This run uses the ASAP7 PDK with modified .lib files. The gates' delay, capacitance and power values were changed, so the results differ from those of the original ASAP7. The other PDK files (.lef, .gds, wire RC) are unchanged.

File: src/rtl/game_flow_ctrl.sv
// Game flow controller: synchronizes and debounces the five push-buttons,
// turns start/pause and quit presses into single-cycle pulses, runs the
// START/PLAY/PAUSE/OVER state machine and tracks the best score since reset.
module game_flow_ctrl #(
    parameter int DEBOUNCE_CYCLES = 250000,
    parameter int GAMEOVER_CYCLES = 75000000
) (
    input  logic        clk,
    input  logic        rst,
    input  logic [4:0]  buttons_raw,
    input  logic [2:0]  game_status,
    input  logic [13:0] score,
    output logic [2:0]  game_state,
    output logic [13:0] high_score,
    output logic [4:0]  buttons_play,
    output logic        new_record
);

    localparam int CW = $clog2(DEBOUNCE_CYCLES + 1);
    localparam int TW = $clog2(GAMEOVER_CYCLES + 1);
    localparam logic [CW-1:0] CNT_LAST   = CW'(DEBOUNCE_CYCLES - 1);
    localparam logic [TW-1:0] TIMER_LAST = TW'(GAMEOVER_CYCLES - 1);
    // Shoot, right and left pass through during play; start/pause and quit never do.
    localparam logic [4:0] PLAY_MASK = 5'b10101;

    typedef enum logic [2:0] {
        ST_START = 3'b000,
        ST_PLAY  = 3'b001,
        ST_PAUSE = 3'b010,
        ST_OVER  = 3'b011
    } state_t;

    logic [4:0]    sync1_reg;
    logic [4:0]    sync2_reg;
    logic [4:0]    deb_level;
    logic [4:0]    deb_dly_reg;
    logic [4:0]    armed_reg;
    logic [4:0]    press_reg;
    logic [1:0]    settle_reg;
    logic [TW-1:0] timer_reg;
    state_t        state_reg;

    // Two-flop synchronizer on every raw button.
    always_ff @(posedge clk or posedge rst) begin
        if (rst) begin
            sync1_reg <= '0;
            sync2_reg <= '0;
        end else begin
            sync1_reg <= buttons_raw;
            sync2_reg <= sync1_reg;
        end
    end

    genvar gi;
    generate
        for (gi = 0; gi < 5; gi++) begin : g_deb
            logic [CW-1:0] cnt_reg;
            logic          level_reg;

            // Count consecutive samples that disagree with the accepted level; flip once enough agree.
            always_ff @(posedge clk or posedge rst) begin
                if (rst) begin
                    cnt_reg   <= '0;
                    level_reg <= 1'b0;
                end else if (sync2_reg[gi] == level_reg) begin
                    cnt_reg <= '0;
                end else if (cnt_reg == CNT_LAST) begin
                    level_reg <= ~level_reg;
                    cnt_reg   <= '0;
                end else begin
                    cnt_reg <= cnt_reg + 1'b1;
                end
            end

            assign deb_level[gi] = level_reg;
        end
    endgenerate

    // Edge-detect debounced rises into one-cycle presses. A button only becomes
    // armed after it has been seen released once the synchronizer holds real
    // samples, so a button held through reset release never yields a press.
    always_ff @(posedge clk or posedge rst) begin
        if (rst) begin
            settle_reg  <= '0;
            armed_reg   <= '0;
            deb_dly_reg <= '0;
            press_reg   <= '0;
        end else begin
            if (settle_reg != 2'd2) begin
                settle_reg <= settle_reg + 1'b1;
            end else begin
                armed_reg <= armed_reg | ~sync2_reg;
            end
            deb_dly_reg <= deb_level;
            press_reg   <= deb_level & ~deb_dly_reg & armed_reg;
        end
    end

    // Game state machine with registered outputs, OVER hold timer and best-score tracking.
    always_ff @(posedge clk or posedge rst) begin
        if (rst) begin
            state_reg    <= ST_START;
            timer_reg    <= '0;
            high_score   <= '0;
            new_record   <= 1'b0;
            buttons_play <= '0;
        end else begin
            buttons_play <= '0;
            case (state_reg)
                ST_START: begin
                    if (press_reg[3]) begin
                        state_reg    <= ST_PLAY;
                        buttons_play <= deb_level & PLAY_MASK;
                    end
                end
                ST_PLAY: begin
                    if (game_status != 3'b000) begin
                        state_reg <= ST_OVER;
                        timer_reg <= '0;
                    end else if (press_reg[3]) begin
                        state_reg <= ST_PAUSE;
                    end else begin
                        buttons_play <= deb_level & PLAY_MASK;
                    end
                end
                ST_PAUSE: begin
                    if (press_reg[1]) begin
                        state_reg <= ST_START;
                    end else if (press_reg[3]) begin
                        state_reg    <= ST_PLAY;
                        buttons_play <= deb_level & PLAY_MASK;
                    end
                end
                ST_OVER: begin
                    timer_reg <= timer_reg + 1'b1;
                    // A late-arriving final score is still caught on any OVER cycle.
                    if (score > high_score) begin
                        high_score <= score;
                    end
                    // timer_reg is zero only on the entry cycle, where a press is ignored.
                    if (timer_reg == TIMER_LAST || (press_reg[3] && timer_reg != '0)) begin
                        state_reg  <= ST_START;
                        new_record <= 1'b0;
                    end else if (score > high_score) begin
                        new_record <= 1'b1;
                    end
                end
                default: begin
                    state_reg <= ST_START;
                end
            endcase
        end
    end

    assign game_state = state_reg;

endmodule
File: config.mk
export PLATFORM = asap7
export DESIGN_NAME = game_flow_ctrl
export DESIGN_NICKNAME = d
export VERILOG_FILES = /design/src/rtl/game_flow_ctrl.sv
export SDC_FILE = /design/constraint.sdc
export NUM_CORES = 1
export LEC_CHECK = 0
export BUFFER_PORTS_ARGS = -buffer_cell BUFx2_ASAP7_75t_R
export CELL_PAD_IN_SITES_DETAIL_PLACEMENT = 0
export CELL_PAD_IN_SITES_GLOBAL_PLACEMENT = 1
export CORE_MARGIN = 1.2
export CORE_UTILIZATION = 50
export CORNER = TC
export CTS_BUF_LIST = BUFx16f_ASAP7_75t_R
export DETAILED_ROUTE_END_ITERATION = 7
export PLACE_DENSITY = 0.89
export SETUP_SLACK_MARGIN = 2.0
export SYNTH_ARGS = -nofsm -noshare
export SYNTH_HDL_FRONTEND = slang
export SYNTH_SLANG_ARGS = --single-unit
export TC_NLDM_LIB_FILES = /design/modified/asap7sc7p5t_AO_RVT_TT_nldm_211120.lib /design/modified/asap7sc7p5t_INVBUF_RVT_TT_nldm_220122.lib /design/modified/asap7sc7p5t_OA_RVT_TT_nldm_211120.lib /design/modified/asap7sc7p5t_SIMPLE_RVT_TT_nldm_211120.lib /design/modified/asap7sc7p5t_SEQ_RVT_TT_nldm_220123.lib
File: constraint.sdc
# times in ps, capacitances in fF
create_clock -name clk -period 1450 [get_ports clk]
set_clock_uncertainty 20 [all_clocks]
set_input_delay 72.5 -clock clk [delete_from_list [all_inputs] [get_ports clk]]
set_output_delay 72.5 -clock clk [all_outputs]
set_load 5 [all_outputs]
File: asap7_excerpts/config.mk
# Some lines of asap7/config.mk
# A value set with ?= is a default, which the design's own settings replace.
export DONT_USE_CELLS          = *x1p*_ASAP7* *xp*_ASAP7*
export DONT_USE_CELLS          += SDF* ICG*
export IO_PLACER_H             ?= M4
export IO_PLACER_V             ?= M5
export PLACE_DENSITY ?= 0.60
export MIN_ROUTING_LAYER       ?= M2
export MIN_CLK_ROUTING_LAYER   ?= M4
export MAX_ROUTING_LAYER       ?= M7
File: asap7_excerpts/tech.lef
# Some lines of asap7/lef/asap7_tech_1x_201209.lef
LAYER M2
  TYPE ROUTING ;
  DIRECTION HORIZONTAL ;
  WIDTH 0.018 ;
  PITCH 0.045 0.036 ;
END M2
LAYER M3
  TYPE ROUTING ;
  DIRECTION VERTICAL ;
  PITCH 0.036 ;
  WIDTH 0.018 ;
END M3
LAYER M4
  TYPE ROUTING ;
  DIRECTION HORIZONTAL ;
  PITCH 0.048 ;
  WIDTH 0.024 ;
END M4
LAYER M5
  TYPE ROUTING ;
  DIRECTION VERTICAL ;
  PITCH 0.048 ;
  WIDTH 0.024 ;
END M5
LAYER M6
  TYPE ROUTING ;
  DIRECTION HORIZONTAL ;
  PITCH 0.064 ;
  WIDTH 0.032 ;
END M6
LAYER M7
  TYPE ROUTING ;
  DIRECTION VERTICAL ;
  PITCH 0.064 ;
  WIDTH 0.032 ;
  TYPE ROUTING ;
  DIRECTION VERTICAL ;
END M7
# Some lines of asap7/lef/asap7sc7p5t_28_R_1x_220121a.lef
SITE asap7sc7p5t
  CLASS CORE ;
  SIZE 0.054 BY 0.270 ;
END asap7sc7p5t
File: asap7_excerpts/setRC.tcl
# Some lines of asap7/setRC.tcl
# kohm/um and fF/um, for estimates until the routed wires are extracted.
set_layer_rc -layer M2 -resistance 4.62311E-02 -capacitance 1.84542E-01
set_layer_rc -layer M3 -resistance 3.63251E-02 -capacitance 1.53955E-01
set_layer_rc -layer M4 -resistance 2.03083E-02 -capacitance 1.89434E-01
set_layer_rc -layer M5 -resistance 1.93005E-02 -capacitance 1.71593E-01
set_layer_rc -layer M6 -resistance 1.18619E-02 -capacitance 1.76146E-01
set_layer_rc -layer M7 -resistance 1.25311E-02 -capacitance 1.47030E-01
set_wire_rc -signal -resistance 3.23151E-02 -capacitance 1.73323E-01
set_wire_rc -clock -resistance 5.13971E-02 -capacitance 1.44549E-01
File: asap7_excerpts/modified/cells.lib
/* modified .lib (not the original values) */
/* An excerpt, not the whole library; the values are the modified ones that the flow read. Cells:
   for some kinds of gate, the type with the most instances after synthesis of run 1. Some cells of
   the worst setup path after synthesis of run 1 are included. Some of that path's arcs have their
   delay table, with only the index points near the path's slews and loads. Of an arc's conditions,
   only those that set its delay on the path are kept. The other tables are samples, cut to their
   first index points. All files have the units and conditions of the first. Everything else is left
   out. */
/* /design/modified/asap7sc7p5t_AO_RVT_TT_nldm_211120.lib (modified) */
library (asap7sc7p5t_AO_RVT_TT_nldm_211120) {
  delay_model : table_lookup;
  capacitive_load_unit (1,ff);
  leakage_power_unit : "1pW";
  time_unit : "1ps";
  voltage_unit : "1V";
  nom_voltage : 0.7;
  lu_table_template (delay_template_7x7_x1) {
    variable_1 : input_net_transition;
    variable_2 : total_output_net_capacitance;
  }
  cell (AO21x1_ASAP7_75t_R) {
    area : 0.08748;
    leakage_power () {
      value : 328.812;
    }
    pin (Y) {
      direction : output;
      function : "(A1 * A2) + (B)";
      timing () {
        related_pin : "A1";
        timing_sense : positive_unate;
        timing_type : combinational;
        cell_rise (delay_template_7x7_x1) {
          index_1 ("5, 10, 20");
          index_2 ("0.72, 1.44");
          values ( \
            "15.8188, 18.9236", \
            "16.8699, 19.9732", \
            "18.8007, 21.9073" \
          );
        }
      }
    }
    pin (A1) {
      direction : input;
      capacitance : 0.706152;
    }
    pin (A2) {
      direction : input;
      capacitance : 0.723925;
    }
    pin (B) {
      direction : input;
      capacitance : 0.724836;
    }
  }
}
/* /design/modified/asap7sc7p5t_INVBUF_RVT_TT_nldm_220122.lib (modified) */
library (asap7sc7p5t_INVBUF_RVT_TT_nldm_211120) {
  lu_table_template (delay_template_7x7_x1) {
    variable_1 : input_net_transition;
    variable_2 : total_output_net_capacitance;
  }
  cell (BUFx2_ASAP7_75t_R) {
    area : 0.0729;
    leakage_power () {
      value : 321.965;
    }
    pin (Y) {
      direction : output;
      function : "A";
    }
    pin (A) {
      direction : input;
      capacitance : 0.737305;
    }
  }
  cell (BUFx3_ASAP7_75t_R) {
    area : 0.08748;
    pin (Y) {
      direction : output;
      function : "A";
      timing () {
        related_pin : "A";
        timing_sense : positive_unate;
        timing_type : combinational;
        cell_fall (delay_template_7x7_x1) {
          index_1 ("10, 20, 40");
          index_2 ("5.76, 11.52");
          values ( \
            "30.1613, 38.4353", \
            "34.6863, 42.7504", \
            "42.6782, 50.983" \
          );
        }
      }
    }
    pin (A) {
      direction : input;
      capacitance : 0.868834;
    }
  }
  cell (INVx1_ASAP7_75t_R) {
    area : 0.04374;
    leakage_power () {
      value : 77.2498;
    }
    pin (Y) {
      direction : output;
      function : "!A";
      timing () {
        related_pin : "A";
        timing_sense : negative_unate;
        timing_type : combinational;
        cell_rise (delay_template_7x7_x1) {
          index_1 ("5, 10, 20");
          index_2 ("0.72, 1.44, 2.88");
          values ( \
            "8.70301, 12.4, 19.6251", \
            "10.9612, 14.636, 21.8143", \
            "14.6074, 19.2384, 26.6674" \
          );
        }
      }
    }
    pin (A) {
      direction : input;
      capacitance : 0.657124;
    }
  }
}
/* /design/modified/asap7sc7p5t_OA_RVT_TT_nldm_211120.lib (modified) */
library (asap7sc7p5t_OA_RVT_TT_nldm_211120) {
  lu_table_template (delay_template_7x7_x1) {
    variable_1 : input_net_transition;
    variable_2 : total_output_net_capacitance;
  }
  cell (OAI21x1_ASAP7_75t_R) {
    area : 0.11664;
    leakage_power () {
      value : 294.179;
    }
    pin (Y) {
      direction : output;
      function : "(!A1 * !A2) + (!B)";
      timing () {
        related_pin : "A1";
        timing_sense : negative_unate;
        timing_type : combinational;
        cell_rise (delay_template_7x7_x1) {
          index_1 ("5, 10");
          index_2 ("0.72, 1.44");
          values ( \
            "10.4349, 13.3132", \
            "11.9671, 14.8743" \
          );
        }
      }
    }
    pin (A1) {
      direction : input;
      capacitance : 1.346;
    }
    pin (A2) {
      direction : input;
      capacitance : 1.15252;
    }
    pin (B) {
      direction : input;
      capacitance : 1.51333;
    }
  }
}
/* /design/modified/asap7sc7p5t_SIMPLE_RVT_TT_nldm_211120.lib (modified) */
library (asap7sc7p5t_SIMPLE_RVT_TT_nldm_211120) {
  lu_table_template (delay_template_7x7_x1) {
    variable_1 : input_net_transition;
    variable_2 : total_output_net_capacitance;
  }
  power_lut_template (power_template_7x7_x1) {
    variable_1 : input_transition_time;
    variable_2 : total_output_net_capacitance;
  }
  cell (AND2x2_ASAP7_75t_R) {
    area : 0.08748;
    pin (Y) {
      direction : output;
      function : "(A * B)";
      timing () {
        related_pin : "B";
        timing_sense : positive_unate;
        timing_type : combinational;
        cell_rise (delay_template_7x7_x1) {
          index_1 ("10, 20");
          index_2 ("1.44, 2.88");
          values ( \
            "16.4128, 19.225", \
            "18.7903, 21.5817" \
          );
        }
      }
    }
    pin (A) {
      direction : input;
      capacitance : 0.555825;
    }
    pin (B) {
      direction : input;
      capacitance : 0.60527;
    }
  }
  cell (AND3x1_ASAP7_75t_R) {
    area : 0.08748;
    leakage_power () {
      value : 242.832;
    }
    pin (Y) {
      direction : output;
      function : "(A * B * C)";
      internal_power () {
        related_pin : "C";
        rise_power (power_template_7x7_x1) {
          index_1 ("5, 10");
          index_2 ("0.72, 1.44, 2.88");
          values ( \
            "0.13461, 0.140482, 0.146793", \
            "0.130183, 0.135786, 0.142135" \
          );
        }
      }
    }
    pin (A) {
      direction : input;
      capacitance : 0.678218;
    }
    pin (B) {
      direction : input;
      capacitance : 0.635967;
    }
    pin (C) {
      direction : input;
      capacitance : 0.635133;
    }
  }
  cell (MAJx2_ASAP7_75t_R) {
    area : 0.13122;
    leakage_power () {
      value : 436.543;
    }
    pin (Y) {
      direction : output;
      function : "(A * B) + (A * C) + (B * C)";
      timing () {
        related_pin : "A";
        timing_sense : positive_unate;
        timing_type : combinational;
        cell_rise (delay_template_7x7_x1) {
          index_1 ("5, 10");
          index_2 ("1.44, 2.88");
          values ( \
            "23.1149, 27.2166", \
            "24.6884, 28.7819" \
          );
        }
      }
    }
    pin (A) {
      direction : input;
      capacitance : 0.567737;
    }
    pin (B) {
      direction : input;
      capacitance : 1.07132;
    }
    pin (C) {
      direction : input;
      capacitance : 0.91106;
    }
  }
  cell (NAND2x1_ASAP7_75t_R) {
    area : 0.08748;
    leakage_power () {
      value : 146.889;
    }
    pin (Y) {
      direction : output;
      function : "(!A) + (!B)";
      timing () {
        related_pin : "A";
        timing_sense : negative_unate;
        timing_type : combinational;
        cell_rise (delay_template_7x7_x1) {
          index_1 ("5, 10");
          index_2 ("0.72, 1.44");
          values ( \
            "12.1412, 15.6093", \
            "14.1482, 17.7302" \
          );
        }
      }
    }
    pin (A) {
      direction : input;
      capacitance : 1.43577;
    }
    pin (B) {
      direction : input;
      capacitance : 1.43598;
    }
  }
  cell (NOR2x1_ASAP7_75t_R) {
    area : 0.08748;
    leakage_power () {
      value : 132.121;
    }
    pin (Y) {
      direction : output;
      function : "(!A * !B)";
      timing () {
        related_pin : "A";
        timing_sense : negative_unate;
        timing_type : combinational;
        cell_rise (delay_template_7x7_x1) {
          index_1 ("5, 10");
          index_2 ("0.72, 1.44");
          values ( \
            "12.3449, 16.0767", \
            "14.3448, 18.1061" \
          );
        }
      }
    }
    pin (A) {
      direction : input;
      capacitance : 1.23167;
    }
    pin (B) {
      direction : input;
      capacitance : 1.25113;
    }
  }
  cell (OR3x1_ASAP7_75t_R) {
    area : 0.08748;
    leakage_power () {
      value : 211.403;
    }
    pin (Y) {
      direction : output;
      function : "(A) + (B) + (C)";
      internal_power () {
        related_pin : "C";
        rise_power (power_template_7x7_x1) {
          index_1 ("5, 10");
          index_2 ("0.72, 1.44, 2.88");
          values ( \
            "0.162285, 0.169075, 0.174933", \
            "0.156302, 0.162966, 0.169887" \
          );
        }
      }
    }
    pin (A) {
      direction : input;
      capacitance : 0.603339;
    }
    pin (B) {
      direction : input;
      capacitance : 0.564123;
    }
    pin (C) {
      direction : input;
      capacitance : 0.564415;
    }
  }
  cell (OR4x1_ASAP7_75t_R) {
    area : 0.10206;
    pin (Y) {
      direction : output;
      function : "(A) + (B) + (C) + (D)";
      timing () {
        related_pin : "D";
        timing_sense : positive_unate;
        timing_type : combinational;
        cell_fall (delay_template_7x7_x1) {
          index_1 ("20, 40, 80");
          index_2 ("2.88, 5.76, 11.52");
          values ( \
            "60.7726, 74.1374, 97.9858", \
            "64.8466, 78.2073, 102.05", \
            "71.2407, 84.8197, 108.875" \
          );
        }
      }
    }
    pin (A) {
      direction : input;
      capacitance : 0.608098;
    }
    pin (B) {
      direction : input;
      capacitance : 0.562892;
    }
    pin (C) {
      direction : input;
      capacitance : 0.558733;
    }
    pin (D) {
      direction : input;
      capacitance : 0.578577;
    }
  }
  cell (OR5x1_ASAP7_75t_R) {
    area : 0.11664;
    pin (Y) {
      direction : output;
      function : "(A) + (B) + (C) + (D) + (E)";
      timing () {
        related_pin : "A";
        timing_sense : positive_unate;
        timing_type : combinational;
        cell_fall (delay_template_7x7_x1) {
          index_1 ("20, 40, 80");
          index_2 ("2.88, 5.76, 11.52");
          values ( \
            "62.2777, 76.6403, 101.51", \
            "68.5749, 83.1438, 108.023", \
            "79.9924, 94.5875, 119.197" \
          );
        }
      }
      timing () {
        related_pin : "E";
        timing_sense : positive_unate;
        timing_type : combinational;
        cell_fall (delay_template_7x7_x1) {
          index_1 ("40, 80, 160");
          index_2 ("0.72, 1.44");
          values ( \
            "62.4909, 67.9841", \
            "68.356, 73.9508", \
            "75.8879, 81.7402" \
          );
        }
      }
    }
    pin (A) {
      direction : input;
      capacitance : 0.526994;
    }
    pin (B) {
      direction : input;
      capacitance : 0.47906;
    }
    pin (C) {
      direction : input;
      capacitance : 0.477366;
    }
    pin (D) {
      direction : input;
      capacitance : 0.478009;
    }
    pin (E) {
      direction : input;
      capacitance : 0.516063;
    }
  }
  cell (TIEHIx1_ASAP7_75t_R) {
    area : 0.04374;
    leakage_power () {
      value : 2.11317;
    }
    pin (H) {
      direction : output;
      function : "1";
    }
  }
  cell (XOR2x2_ASAP7_75t_R) {
    area : 0.16038;
    leakage_power () {
      value : 650.882;
    }
    pin (Y) {
      direction : output;
      function : "(A * !B) + (!A * B)";
      timing () {
        related_pin : "B";
        timing_sense : negative_unate;
        timing_type : combinational;
        when : "A";
        cell_rise (delay_template_7x7_x1) {
          index_1 ("20, 40");
          index_2 ("1.44, 2.88");
          values ( \
            "50.5708, 55.6495", \
            "58.445, 63.6119" \
          );
        }
      }
    }
    pin (A) {
      direction : input;
      capacitance : 1.06817;
    }
    pin (B) {
      direction : input;
      capacitance : 1.12756;
    }
  }
}
/* /design/modified/asap7sc7p5t_SEQ_RVT_TT_nldm_220123.lib (modified) */
library (asap7sc7p5t_SEQ_RVT_TT_nldm_220123) {
  lu_table_template (delay_template_7x7) {
    variable_1 : input_net_transition;
    variable_2 : total_output_net_capacitance;
  }
  power_lut_template (passive_power_template_7x1) {
    variable_1 : input_transition_time;
  }
  cell (DFFASRHQNx1_ASAP7_75t_R) {
    area : 0.37908;
    leakage_power () {
      value : 802.183;
    }
    pin (QN) {
      direction : output;
      function : "IQN";
      timing () {
        related_pin : "CLK";
        timing_sense : non_unate;
        timing_type : rising_edge;
        cell_fall (delay_template_7x7) {
          index_1 ("5, 10, 20");
          index_2 ("2.88, 5.76, 11.52");
          values ( \
            "62.511, 75.0001, 95.1018", \
            "64.1192, 76.6083, 96.7144", \
            "67.2448, 79.7361, 99.8439" \
          );
        }
      }
    }
    pin (CLK) {
      direction : input;
      capacitance : 0.462899;
      internal_power () {
        when : "(!D * !RESETN * !SETN * !QN)";
        rise_power (passive_power_template_7x1) {
          index_1 ("5, 10");
          values ( \
            "0.283035, 0.279954" \
          );
        }
      }
    }
    pin (D) {
      direction : input;
      capacitance : 0.561679;
    }
    pin (RESETN) {
      direction : input;
      capacitance : 0.73979;
    }
    pin (SETN) {
      direction : input;
      capacitance : 1.07945;
    }
    ff (IQN,IQNN) {
      clear : "!SETN";
      clocked_on : "CLK";
      next_state : "!D";
      preset : "!RESETN";
    }
  }
}
(results with the modified .lib)
======== Use of the excerpt's cells after synthesis of run 1 ========
cells by type
  cell              number  area of all instances (um^2)
  DFFASRHQNx1       160     60.653
  AND3x1            75      6.561
  OR3x1             70      6.124
  INVx1             65      2.843
  NAND2x1           63      5.511
  OAI21x1           47      5.482
  XOR2x2            38      6.094
  AND2x2            38      3.324
  OR4x1             37      3.776
  BUFx2             28      2.041
  OR5x1             16      1.866
  AO21x1            15      1.312
  NOR2x1            13      1.137
  BUFx3             5       0.437
  MAJx2             1       0.131
  TIEHIx1           1       0.044
  other types (19)  121     15.163
  all cells         793     122.501

======== Worst setup path after synthesis of run 1, arc by arc ========
OpenSTA, ideal clock, no wires.
launch
  kind .................................... register -> register
  clock arrival at the launching flip-flop .. 0.0 ps
arcs
  cell         arc      transitions  input transition (ps)  load capacitance (fF)  cell delay (ps)
  DFFASRHQNx1  CLK->QN  rise->fall   0.0                    4.67                   68.7
  OR5x1        A->Y     fall->fall   46.0                   3.97                   75.8
  OR5x1        E->Y     fall->fall   46.9                   0.87                   64.6
  BUFx3        A->Y     fall->fall   21.1                   7.23                   37.2
  OR4x1        D->Y     fall->fall   25.8                   2.89                   62.0
  XOR2x2       B->Y     fall->rise   35.2                   0.60                   53.6
  AND2x2       B->Y     rise->rise   12.8                   0.56                   15.4
at the end point
  arrival ................................. 377.3 ps
  required time ........................... 1412.7 ps
  slack ................................... 1035.5 ps

(results with the modified .lib)
==> metrics.txt, run 1 <==
r2r endpoint=g_deb[2].cnt_reg[15]; CTS max path bufs=2; Ports=47; Post-synth top flop=DFFASRHQNx1; Max Cap Viol=0; crit path max fanout=10; GRT M3 Usage=0.153; synth unique cells=35; core area=240 sq um; worst rel slew slack=0.230; WL final=1980 um; crit path DAT=490 ps; Vias/cell=7.21; Layout Nets=between 1,000 and 1,500; Initial Util=0.510; first-pass GRT wire length=3300 um; PortBufs=43; FILL cells=~1,200; largest net degree at the start of global routing=83; setup_tns=0 ps; Die Width=roughly 18 um; Slew Limit Fails=0; diode count=0; GRT overflow=0; cell repeated most along the worst path=OR5x1; non-filler cells, final=1,121; clk sinks=160; Slowest-stage cell, CP=OR5x1; Tmin final=444 ps; area growth from synthesis to layout=15.9%; H-tree depth=4; Worst Setup Path Type=flop to flop; synth warn=1; wl on M2=797 um; sequential share of the synthesized area=0.495; Synth top area share=0.495; DRT Pass-1 Iters=4; Routed Antenna Nets=0; worst hold stages=3; vias in the first global route=around 7,300; DR vias=8,085; Std-Cell Rows=57; placed instance area=approximately 130 sq um; data required time of the worst path=1496 ps; CTS tree=built; Seq. cell area=about 61 sq um; # resized after CTS=0; pwr dens=2450 nW/um^2; final setup fails=0; Mapped Cells=between 700 and 800; Synth Cell Area=123 sq um; run status=finished clean; busiest layer in global routing=M2; top cells by area, synth=DFFASRHQNx1 (50%), AND3x1 (5.4%), OR3x1 (5.0%); worst hold endpoint=sync1_reg[2]; drt drc=0; M2 GRT Util=0.179; R2R Setup Slk=1006 ps; M4 Usage GRT=0.0175; Fmax=2250 MHz; area of the multi-input gates=56.3 sq um; die area=around 330 sq um; Post-synth ARST share=1.00; peak supply drop=roughly 1.6 mV; CP Cell Sequence=OR5x1, OR5x1, OR4x1, XOR2x2, AND2x2; hold_ws=15.7 ps; Hold Vio Cnt, Final=0; Tot GR Track Use=0.0751; Num CTS Buffers=17; postcts setup bufs=0; Placer Congestion=0.535; placed insts=1,079; r2r worst-path depth=5; post-DP HPWL=1340 um; Largest register FFs=90; Final Instance Area=142 sq um; final period utilization=0.307; Worst Tran Pin Value=around 250 ps; Post-synth top cells=DFFASRHQNx1 (160), AND3x1 (75), OR3x1 (70); DR WL M4=~140 um; RSZ-0062 raised after global routing=no; Pleak=about 0.23 uW; min-delay src=buttons_raw[2]; Crit Reg-Reg Startpoint=g_deb[2].cnt_reg[0]; class of the worst hold path=primary input to flop; Die Y=18.1 um; Routed wire per std cell=approximately 1.8 um; clk slew on worst S/H paths=between 15 and 20 ps; CP endpoint kind=flop; M3 WL=~1000 um; FF+latch count, synth=160; share of cells above drive strength 1=0.242; Worst-Skew Late Latency=roughly 86 ps; Post-Syn Area per Cell=around 0.15 sq um; most instantiated library cell after synthesis=DFFASRHQNx1; startpoint types=flop; DRT iter0 DRCs=200; delay of the slowest critical-path stage=103 ps; clk root buf=BUFx16f; post-synth top area cell=DFFASRHQNx1
worst max path at each step:
stage                              from                   end  slack (ps)  cells after the start
floorplan                           rst          armed_reg[1]         802                      1
global placement           timer_reg[0]         timer_reg[26]        1013                      5
detailed placement         timer_reg[0]         timer_reg[26]        1010                      5
CTS                 g_deb[3].cnt_reg[0]  g_deb[3].cnt_reg[15]        1007                      5
global route        g_deb[3].cnt_reg[0]  g_deb[3].cnt_reg[15]         995                      5
finish              g_deb[2].cnt_reg[0]  g_deb[2].cnt_reg[15]        1006                      5
cell usage in the layout (no fill, tap or decap), types with 2 or more instances in the layout:
cell type and instances:
AND2x2 38, AND3x1 75, AND4x1 20, AND5x1 7
AO211x2 2, AO21x1 15, AO22x1 3, AOI21x1 4
BUFx16f 19, BUFx2 53, DFFASRHQNx1 160, INVx1 64
INVx4 7, INVx6 4, NAND2x1 63, NOR2x1 13
NOR3x1 3, OA211x2 9, OA21x2 17, OA221x2 15
OA22x2 3, OAI21x1 47, OR2x2 29, OR3x1 70
OR4x1 37, OR5x1 16, TIEHIx1 160, TIELOx1 3
XNOR2x2 2, XOR2x2 38
layer usage:
layer,share of wire,vias to the layer above
M1,-,3035
M4,0.069,47
M3,0.51,375
M2,0.40,4628
M6,0,0
M7,0,-
M5,0.022,0
power by group:
| part | switching (uW) | total (uW) | internal, uW |
|---|---|---|---|
| Clock | 66.9 | 169 | 102 |
| Sequential | 11.7 | 104 | 92.5 |
| Combinational | 34.2 | 74.1 | 39.7 |
metrics by stage:
step / power (uW) / setup slack (ps) / utilization
2_1_floorplan: 172 / 802 / -
3_3_place_gp: 179 / 1013 / 0.556
3_5_place_dp: 180 / 1010 / 0.556
4_1_cts: 349 / 1007 / 0.591
5_1_grt: 357 / 995 / 0.591
6_report: 348 / 1006 / 0.591
final cells by class:
class	instances	share of cell area
clock buffers	19	0.0429
flip-flops and latches	160	0.427
well taps	114	0.0234
multi-input cells	532	0.397
inverters	65	0.0203
clock inverters	13	0.0102
tie cells	163	0.0502
repair buffers	55	0.0289
critical path: cells and delay by family (launching register included):
family	cells	cell delay (ps)
flip-flops	1	76
AND/OR/NAND/NOR	4	272
XOR/XNOR	1	56
logic make-up after synthesis:
logic type               synth area share
other                            0.000714
AND/OR/NAND/NOR                     0.280
buffers and inverters              0.0446
adder cells (fa/ha/maj)           0.00107
AO/OA/AOI/OAI                       0.126
flip-flops                          0.495
XOR/XNOR                           0.0524
timing repair:
item                                    CTS  global route
hold endpoints to repair                  5             0
hold buffers                             10             0
endpoints found under the setup margin    0             0
Power figures use the tool's default switching activity.
==> inputs of run 2 (changes only) <==
--- a/config.mk
+++ b/config.mk
@@ -5,15 +5,16 @@
 export SDC_FILE = /design/constraint.sdc
 export NUM_CORES = 1
 export LEC_CHECK = 0
+export ABC_AREA = 1
 export BUFFER_PORTS_ARGS = -buffer_cell BUFx2_ASAP7_75t_R
 export CELL_PAD_IN_SITES_DETAIL_PLACEMENT = 0
 export CELL_PAD_IN_SITES_GLOBAL_PLACEMENT = 1
 export CORE_MARGIN = 1.2
-export CORE_UTILIZATION = 50
+export CORE_UTILIZATION = 45
 export CORNER = TC
 export CTS_BUF_LIST = BUFx16f_ASAP7_75t_R
 export DETAILED_ROUTE_END_ITERATION = 7
-export PLACE_DENSITY = 0.89
+export PLACE_DENSITY = 0.86
 export SETUP_SLACK_MARGIN = 2.0
 export SYNTH_ARGS = -nofsm -noshare
 export SYNTH_HDL_FRONTEND = slang
==> constraint.sdc (replaced) <==
# times in ps, capacitances in fF
create_clock -name clk -period 380 [get_ports clk]
set_clock_uncertainty 20 [all_clocks]
set_input_delay 19 -clock clk [delete_from_list [all_inputs] [get_ports clk]]
set_output_delay 19 -clock clk [all_outputs]
set_load 5 [all_outputs]
(results with the modified .lib)
==> metrics.txt, run 2 <==
Routed Antenna Nets=0 (unchanged); FF+latch count, synth=160 (unchanged); Routed wire per std cell=1.53 um (-13%); Worst Setup Path Type=flop to flop; post-synth top area cell=DFFASRHQNx1; Ports=47 (unchanged); worst rel slew slack=0.446 (+0.217); most instantiated library cell after synthesis=INVx1; pre-CTS WS=41.3 ps (-969 ps); Tot GR Track Use=0.0716 (-0.00350); non-filler cells, final=1,349 (+20%); postcts setup bufs=0 (unchanged); Post-synth ARST share=1.00 (unchanged); Layout Nets=1,238 (+22%); Post-synth top flop=DFFASRHQNx1; P_int=993 uW (+320%); Mapped Cells=934 (+18%); clock power share=0.385 (-0.102); post-DP HPWL=1500 um (+12%); sequential share of the synthesized area=0.484 (-0.0111); violated checks=hold timing; clk root buf=BUFx16f; Max Cap Viol=0 (unchanged); RSZ-0062 raised after global routing=no; setup_tns=0 ps (unchanged); Die Width=19.1 um (+5.7%); GRT overflow=0 (unchanged); top cells by area, synth=DFFASRHQNx1 (48%), AND3x1 (9.4%), INVx1 (7.1%); Num CTS Buffers=17 (unchanged); area growth from synthesis to layout=19.5%; core area=274 sq um (+14%); largest net degree at the start of global routing=40 (-52%); hold_ws=-3.18 ps (-18.9 ps); startpoint types=flop; clk sinks=160 (unchanged); Fmax=2830 MHz (+26%); data required time of the worst path=416 ps (-1080 ps); Seq. cell area=60.7 sq um (unchanged); crit path max fanout=15 (+5); DRT Pass-1 Iters=4 (unchanged); Vias/cell=6.40 (-11%); Slew Limit Fails=0 (unchanged); Synth Cell Area=125 sq um (+2.3%); pwr dens=10,500 nW/um^2 (+330%); Hold Vio Cnt, Final=2 (+2); final core utilization=0.546 (-0.0444); Synth top area share=0.484 (-0.0111); final setup fails=0 (unchanged); DRT iter0 DRCs=230 (+15%); class of the worst hold path=primary input to flop; synth warn=1 (unchanged); combinational share of power=0.347 (+0.134); PortBufs=43 (unchanged); Pleak=0.255 uW (+8.8%); Initial Util=0.457 (-0.0526); share of cells above drive strength 1=0.253 (+0.0103); area of the multi-input gates=53.6 sq um (-4.8%); Sw Pwr=575 uW (+410%); Placer Congestion=0.531 (-0.60%); vias in the first global route=7,832 (+6.8%); first-pass GRT wire length=3530 um (+7.0%); commonest non-fill, non-tap cell in the layout=INVx1; H-tree depth=4 (unchanged); Largest register FFs=90 (unchanged); final period utilization=0.931 (+0.624); diode count=0 (unchanged); Setup WS post-layout=26.3 ps (-979 ps); Post-synth top cells=INVx1 (202), DFFASRHQNx1 (160), AND3x1 (135); DR vias=8,639 (+6.9%); placed insts=1,251 (+16%); most frequent cells in the layout=INVx1 (205), DFFASRHQNx1 (160), TIEHIx1 (160), AND3x1 (135), BUFx2 (109); Post-Syn Area per Cell=0.134 sq um (-13%); peak supply drop=8.60 mV (+440%); run status=complete, but fails checks; clk slew on worst S/H paths=16 ps (about the same); drt drc=0 (unchanged); CP endpoint kind=flop; Std-Cell Rows=61 (+7.0%); Worst Tran Pin Value=177 ps (-69.3 ps); switch share=0.367 (+0.0423); synth unique cells=29 (-17%); crit path DAT=390 ps (-100 ps); Die Y=19.1 um (+5.7%); # resized after CTS=0 (unchanged); Worst-Skew Late Latency=96 ps (+10 ps); Tmin final=354 ps (-90.7 ps); CTS tree=built; FILL cells=1,438 (+16%); WL final=2070 um (+4.3%); sequential share of power=0.268 (-0.032); CTS max path bufs=2 (unchanged); die area=364 sq um (+12%)
-- run 2: cell families (layout without fill, tap and decap cells) --
logic type                 Yosys count  count (layout)  synth area share
other                                2             163          0.000698
AOI/OAI and AO/OA                  196             196             0.162
adders and majority gates            6               6           0.00628
buffers and inverters              225             357            0.0876
DFF                                160             160             0.484
xor gates and xnor gates            22              22            0.0282
and+or+nand+nor                    323             323             0.232
-- run 2: power by group through the flow --
| stage | Clock [uW] | Combinational (uW) | Sequential (uW) |
|---|---|---|---|
| after global routing | 628 | 569 | 424 |
| final | 604 | 544 | 421 |
| after floorplan | 0 | 484 | 430 |
| after global placement | 0 | 530 | 428 |
| after CTS | 612 | 546 | 421 |
| after detailed placement | 0 | 533 | 429 |
-- run 2: what timing repair did --
item,4_1_cts,5_1_grt
hold buffers,65,1
setup endpoints to repair,0,0
hold endpoints to repair,71,1
-- run 2: final cells by class --
| type | instances | share of cell area |
|---|---|---|
| Sequential cell | 160 | 0.405 |
| Multi-Input combinational cell | 547 | 0.358 |
| Tap cell | 122 | 0.0238 |
| Inverter | 208 | 0.0621 |
| Timing Repair Buffer | 117 | 0.0581 |
| Tie cell | 163 | 0.0476 |
| Clock buffer | 18 | 0.0386 |
| Clock inverter | 14 | 0.00662 |
-- run 2: worst paths after layout --
check,from,endpoint,slack [ps],cells past startpoint
worst max-delay path,game_state[0],high_score[3],26,6
worst min-delay path,buttons_raw[0],sync1_reg[0],-3,5
worst max register to register,game_state[0],high_score[3],26,6
worst min register to register,sync1_reg[2],sync2_reg[2],26,1
max in group asynchronous,rst,high_score[3],200,6
min in group asynchronous,rst,g_deb[1].cnt_reg[2],3,5
-- run 2: critical path, cell delays in order, from the launching register on --
cell and delay (ps):
DFFASRHQNx1 66, BUFx3 41, NOR2x2 24, INVx4 27, AO21x1 30, AO21x1 82, OAI21x1 28
-- run 2: metal layers --
| metal | part of all wire | wire (um) | GRT usage | up-vias |
|---|---|---|---|---|
| M7 | 0 | 0 | 0 | - |
| M6 | 0 | 0 | 0 | 0 |
| M5 | 0.015 | 30 | 0.0154 | 0 |
| M4 | 0.073 | 151 | 0.0172 | 30 |
| M3 | 0.49 | 1010 | 0.142 | 377 |
| M2 | 0.43 | 878 | 0.177 | 4808 |
| M1 | - | - | - | 3424 |
-- run 2: per-stage QoR --
| stage | total power [uW] | instance area [sq um] |
|---|---|---|
| global route | 1620 | 150 |
| detailed placement | 962 | 138 |
| global placement | 959 | 138 |
| CTS | 1580 | 150 |
| finish | 1570 | 150 |
| floorplan | 914 | 132 |
==> inputs of run 3 (changes only) <==
--- a/config.mk
+++ b/config.mk
@@ -10,11 +10,11 @@
 export CELL_PAD_IN_SITES_DETAIL_PLACEMENT = 0
 export CELL_PAD_IN_SITES_GLOBAL_PLACEMENT = 1
 export CORE_MARGIN = 1.2
-export CORE_UTILIZATION = 45
+export CORE_UTILIZATION = 50
 export CORNER = TC
 export CTS_BUF_LIST = BUFx16f_ASAP7_75t_R
 export DETAILED_ROUTE_END_ITERATION = 7
-export PLACE_DENSITY = 0.86
+export PLACE_DENSITY = 0.9
 export SETUP_SLACK_MARGIN = 2.0
 export SYNTH_ARGS = -nofsm -noshare
 export SYNTH_HDL_FRONTEND = slang
==> constraint.sdc (replaced) <==
# times in ps, capacitances in fF
create_clock -name clk -period 430 [get_ports clk]
set_clock_uncertainty 20 [all_clocks]
set_input_delay 21.5 -clock clk [delete_from_list [all_inputs] [get_ports clk]]
set_output_delay 21.5 -clock clk [all_outputs]
set_load 5 [all_outputs]
(results with the modified .lib)
==> metrics.txt, run 3 (same netlist as run 2, synthesis figures left out) <==
Hold Vio Cnt, Final=0 (-2); Tot GR Track Use=0.0780 (+0.00640); Tmin final=405 ps (+51.7 ps); DR vias=8,635 (-0.046%); CTS Hold Bufs=64 (-1.5%); worst rel slew slack=0.427 (-0.0196); Layout Nets=1,234 (-0.32%); setup_tns=0 ps (unchanged); Crit Reg-Reg Startpoint=game_state[0]; Buf/Inv on CP=2 (unchanged); most frequent cells in the layout=INVx1 (203), DFFASRHQNx1 (160), TIEHIx1 (160), AND3x1 (135), BUFx2 (107); Initial Util=0.507 (+0.0500); peak supply drop=8.06 mV (-6.2%); Fmax=2470 MHz (-13%); Sw Pwr=511 uW (-11%); class of the worst hold path=primary input to async pin; Pleak=0.254 uW (-0.18%); RSZ-0062 raised after global routing=no; die area=332 sq um (-8.8%); family with the most delay on the worst path=simple AND/OR/NAND/NOR gates; DRT iter0 DRCs=209 (-9.1%); share of cells above drive strength 1=0.252 (-0.000809); DRT Pass-1 Iters=4 (unchanged); uppermost layer routed=M5; CP Cell Sequence=INVx3, AND2x2, AND3x1, NOR2x1, NAND2x1, INVx3, NOR2x1, OA21x2; r2r worst-path depth=8 (+2); vias in the first global route=7,945 (+1.4%); diode count=0 (unchanged); Slew Limit Fails=0 (unchanged); # resized after CTS=0 (unchanged); Slowest-stage cell, CP=DFFASRHQNx1; Routed Antenna Nets=0 (unchanged); CTS tree=built; clock power share=0.386 (about the same); Std-Cell Rows=58 (-4.9%); Vias/cell=6.45 (+0.70%); area growth from synthesis to layout=19.2%; CP endpoint kind=flop; wl on M2=825 um (-6.0%); M3 WL=1050 um (+4.0%); Routed wire per std cell=1.54 um (+0.70%); H-tree depth=4 (unchanged); Ports=47 (unchanged); crit path max fanout=7 (-8); startpoint types=flop; clk root buf=BUFx16f; final period utilization=0.943 (+0.0121); postcts setup bufs=0 (unchanged); Placer Congestion=0.542 (+1.9%); Die Y=18.2 um (-4.5%); data required time of the worst path=473 ps (+57 ps); Worst Setup Path Type=flop to flop; GRT overflow=0 (unchanged); pwr dens=9300 nW/um^2 (-11%); R2R Setup Slk=25 ps (-2 ps); Max Cap Viol=0 (unchanged); combinational share of power=0.344 (-0.003); clk slew on worst S/H paths=17 ps (about the same); final core utilization=0.605 (+0.0582); PortBufs=43 (unchanged); P_int=877 uW (-12%); Largest register FFs=90 (unchanged); Num CTS Buffers=17 (unchanged); switch share=0.368 (+0.00127); r2r endpoint=timer_reg[23]; WL final=2060 um (about the same); Worst Tran Pin Value=183 ps (+6.28 ps); first-pass GRT wire length=3510 um (-0.62%); sequential share of power=0.270 (+0.002); post-DP HPWL=1460 um (-2.8%); commonest non-fill, non-tap cell in the layout=INVx1; delay of the slowest critical-path stage=86 ps (+4 ps); crit path DAT=448 ps (+58 ps); Worst-Skew Late Latency=88 ps (-8 ps); drt drc=0 (unchanged); final setup fails=0 (unchanged); clk sinks=160 (unchanged); CTS max path bufs=2 (unchanged); largest net degree at the start of global routing=77 (+93%); DR WL M4=154 um (+2.0%); run status=finished clean; Die Width=18.2 um (-4.5%); core area=247 sq um (-9.9%)
## run 3: power by group through the flow
stage / Combinational [uW] / Clock [uW] / Sequential (uW)
final: 477 / 536 / 375
after global routing: 498 / 557 / 377
after CTS: 478 / 542 / 375
after detailed placement: 464 / 0 / 383
after global placement: 462 / 0 / 382
after floorplan: 428 / 0 / 380
## run 3: tightest hold or removal path: cells and delay by family
| kind | cells | cell delay (ps) |
|---|---|---|
| buffers and inverters | 4 | 129 |
## run 3: worst max path at each step
| stage | startpoint | to | cells after the start |
|---|---|---|---|
| after floorplan | game_state[0] | timer_reg[23] | 8 |
| after global routing | game_state[0] | timer_reg[23] | 8 |
| after detailed placement | game_state[0] | timer_reg[23] | 8 |
| after global placement | game_state[0] | timer_reg[23] | 8 |
| after CTS | game_state[0] | timer_reg[23] | 8 |
| final | game_state[0] | timer_reg[23] | 8 |
## run 3: stage by stage
step | area [sq um] | worst slack [ps] | hold WS (ps) | total power (uW) | instances
finish | 149 | 24.6 | 3.91 | 1390 | 1339
global route | 149 | 13.9 | 3.64 | 1430 | 1339
CTS | 149 | 26.7 | 3.70 | 1390 | 1339
detailed placement | 138 | 30.1 | 11.5 | 847 | 1243
global placement | 138 | 36.3 | 11.3 | 843 | 1243
floorplan | 132 | 69.4 | -8.15 | 808 | 1095
## run 3: per-layer routing
| metal | vias up | GRT usage |
|---|---|---|
| M1 | 3416 | - |
| M2 | 4830 | 0.186 |
| M3 | 353 | 0.161 |
| M4 | 36 | 0.0173 |
| M5 | 0 | 0.0177 |
| M6 | 0 | 0 |
| M7 | - | 0 |
## run 3: area by class of cell
class	instances	area [sq um]
fill	1334	97.6
inverter	208	9.30
multi-input combinational	547	53.6
clock inverter	14	1.04
tap	116	3.38
timing repair buffer	113	8.44
tie	163	7.13
sequential	160	60.7
clock buffer	18	5.77
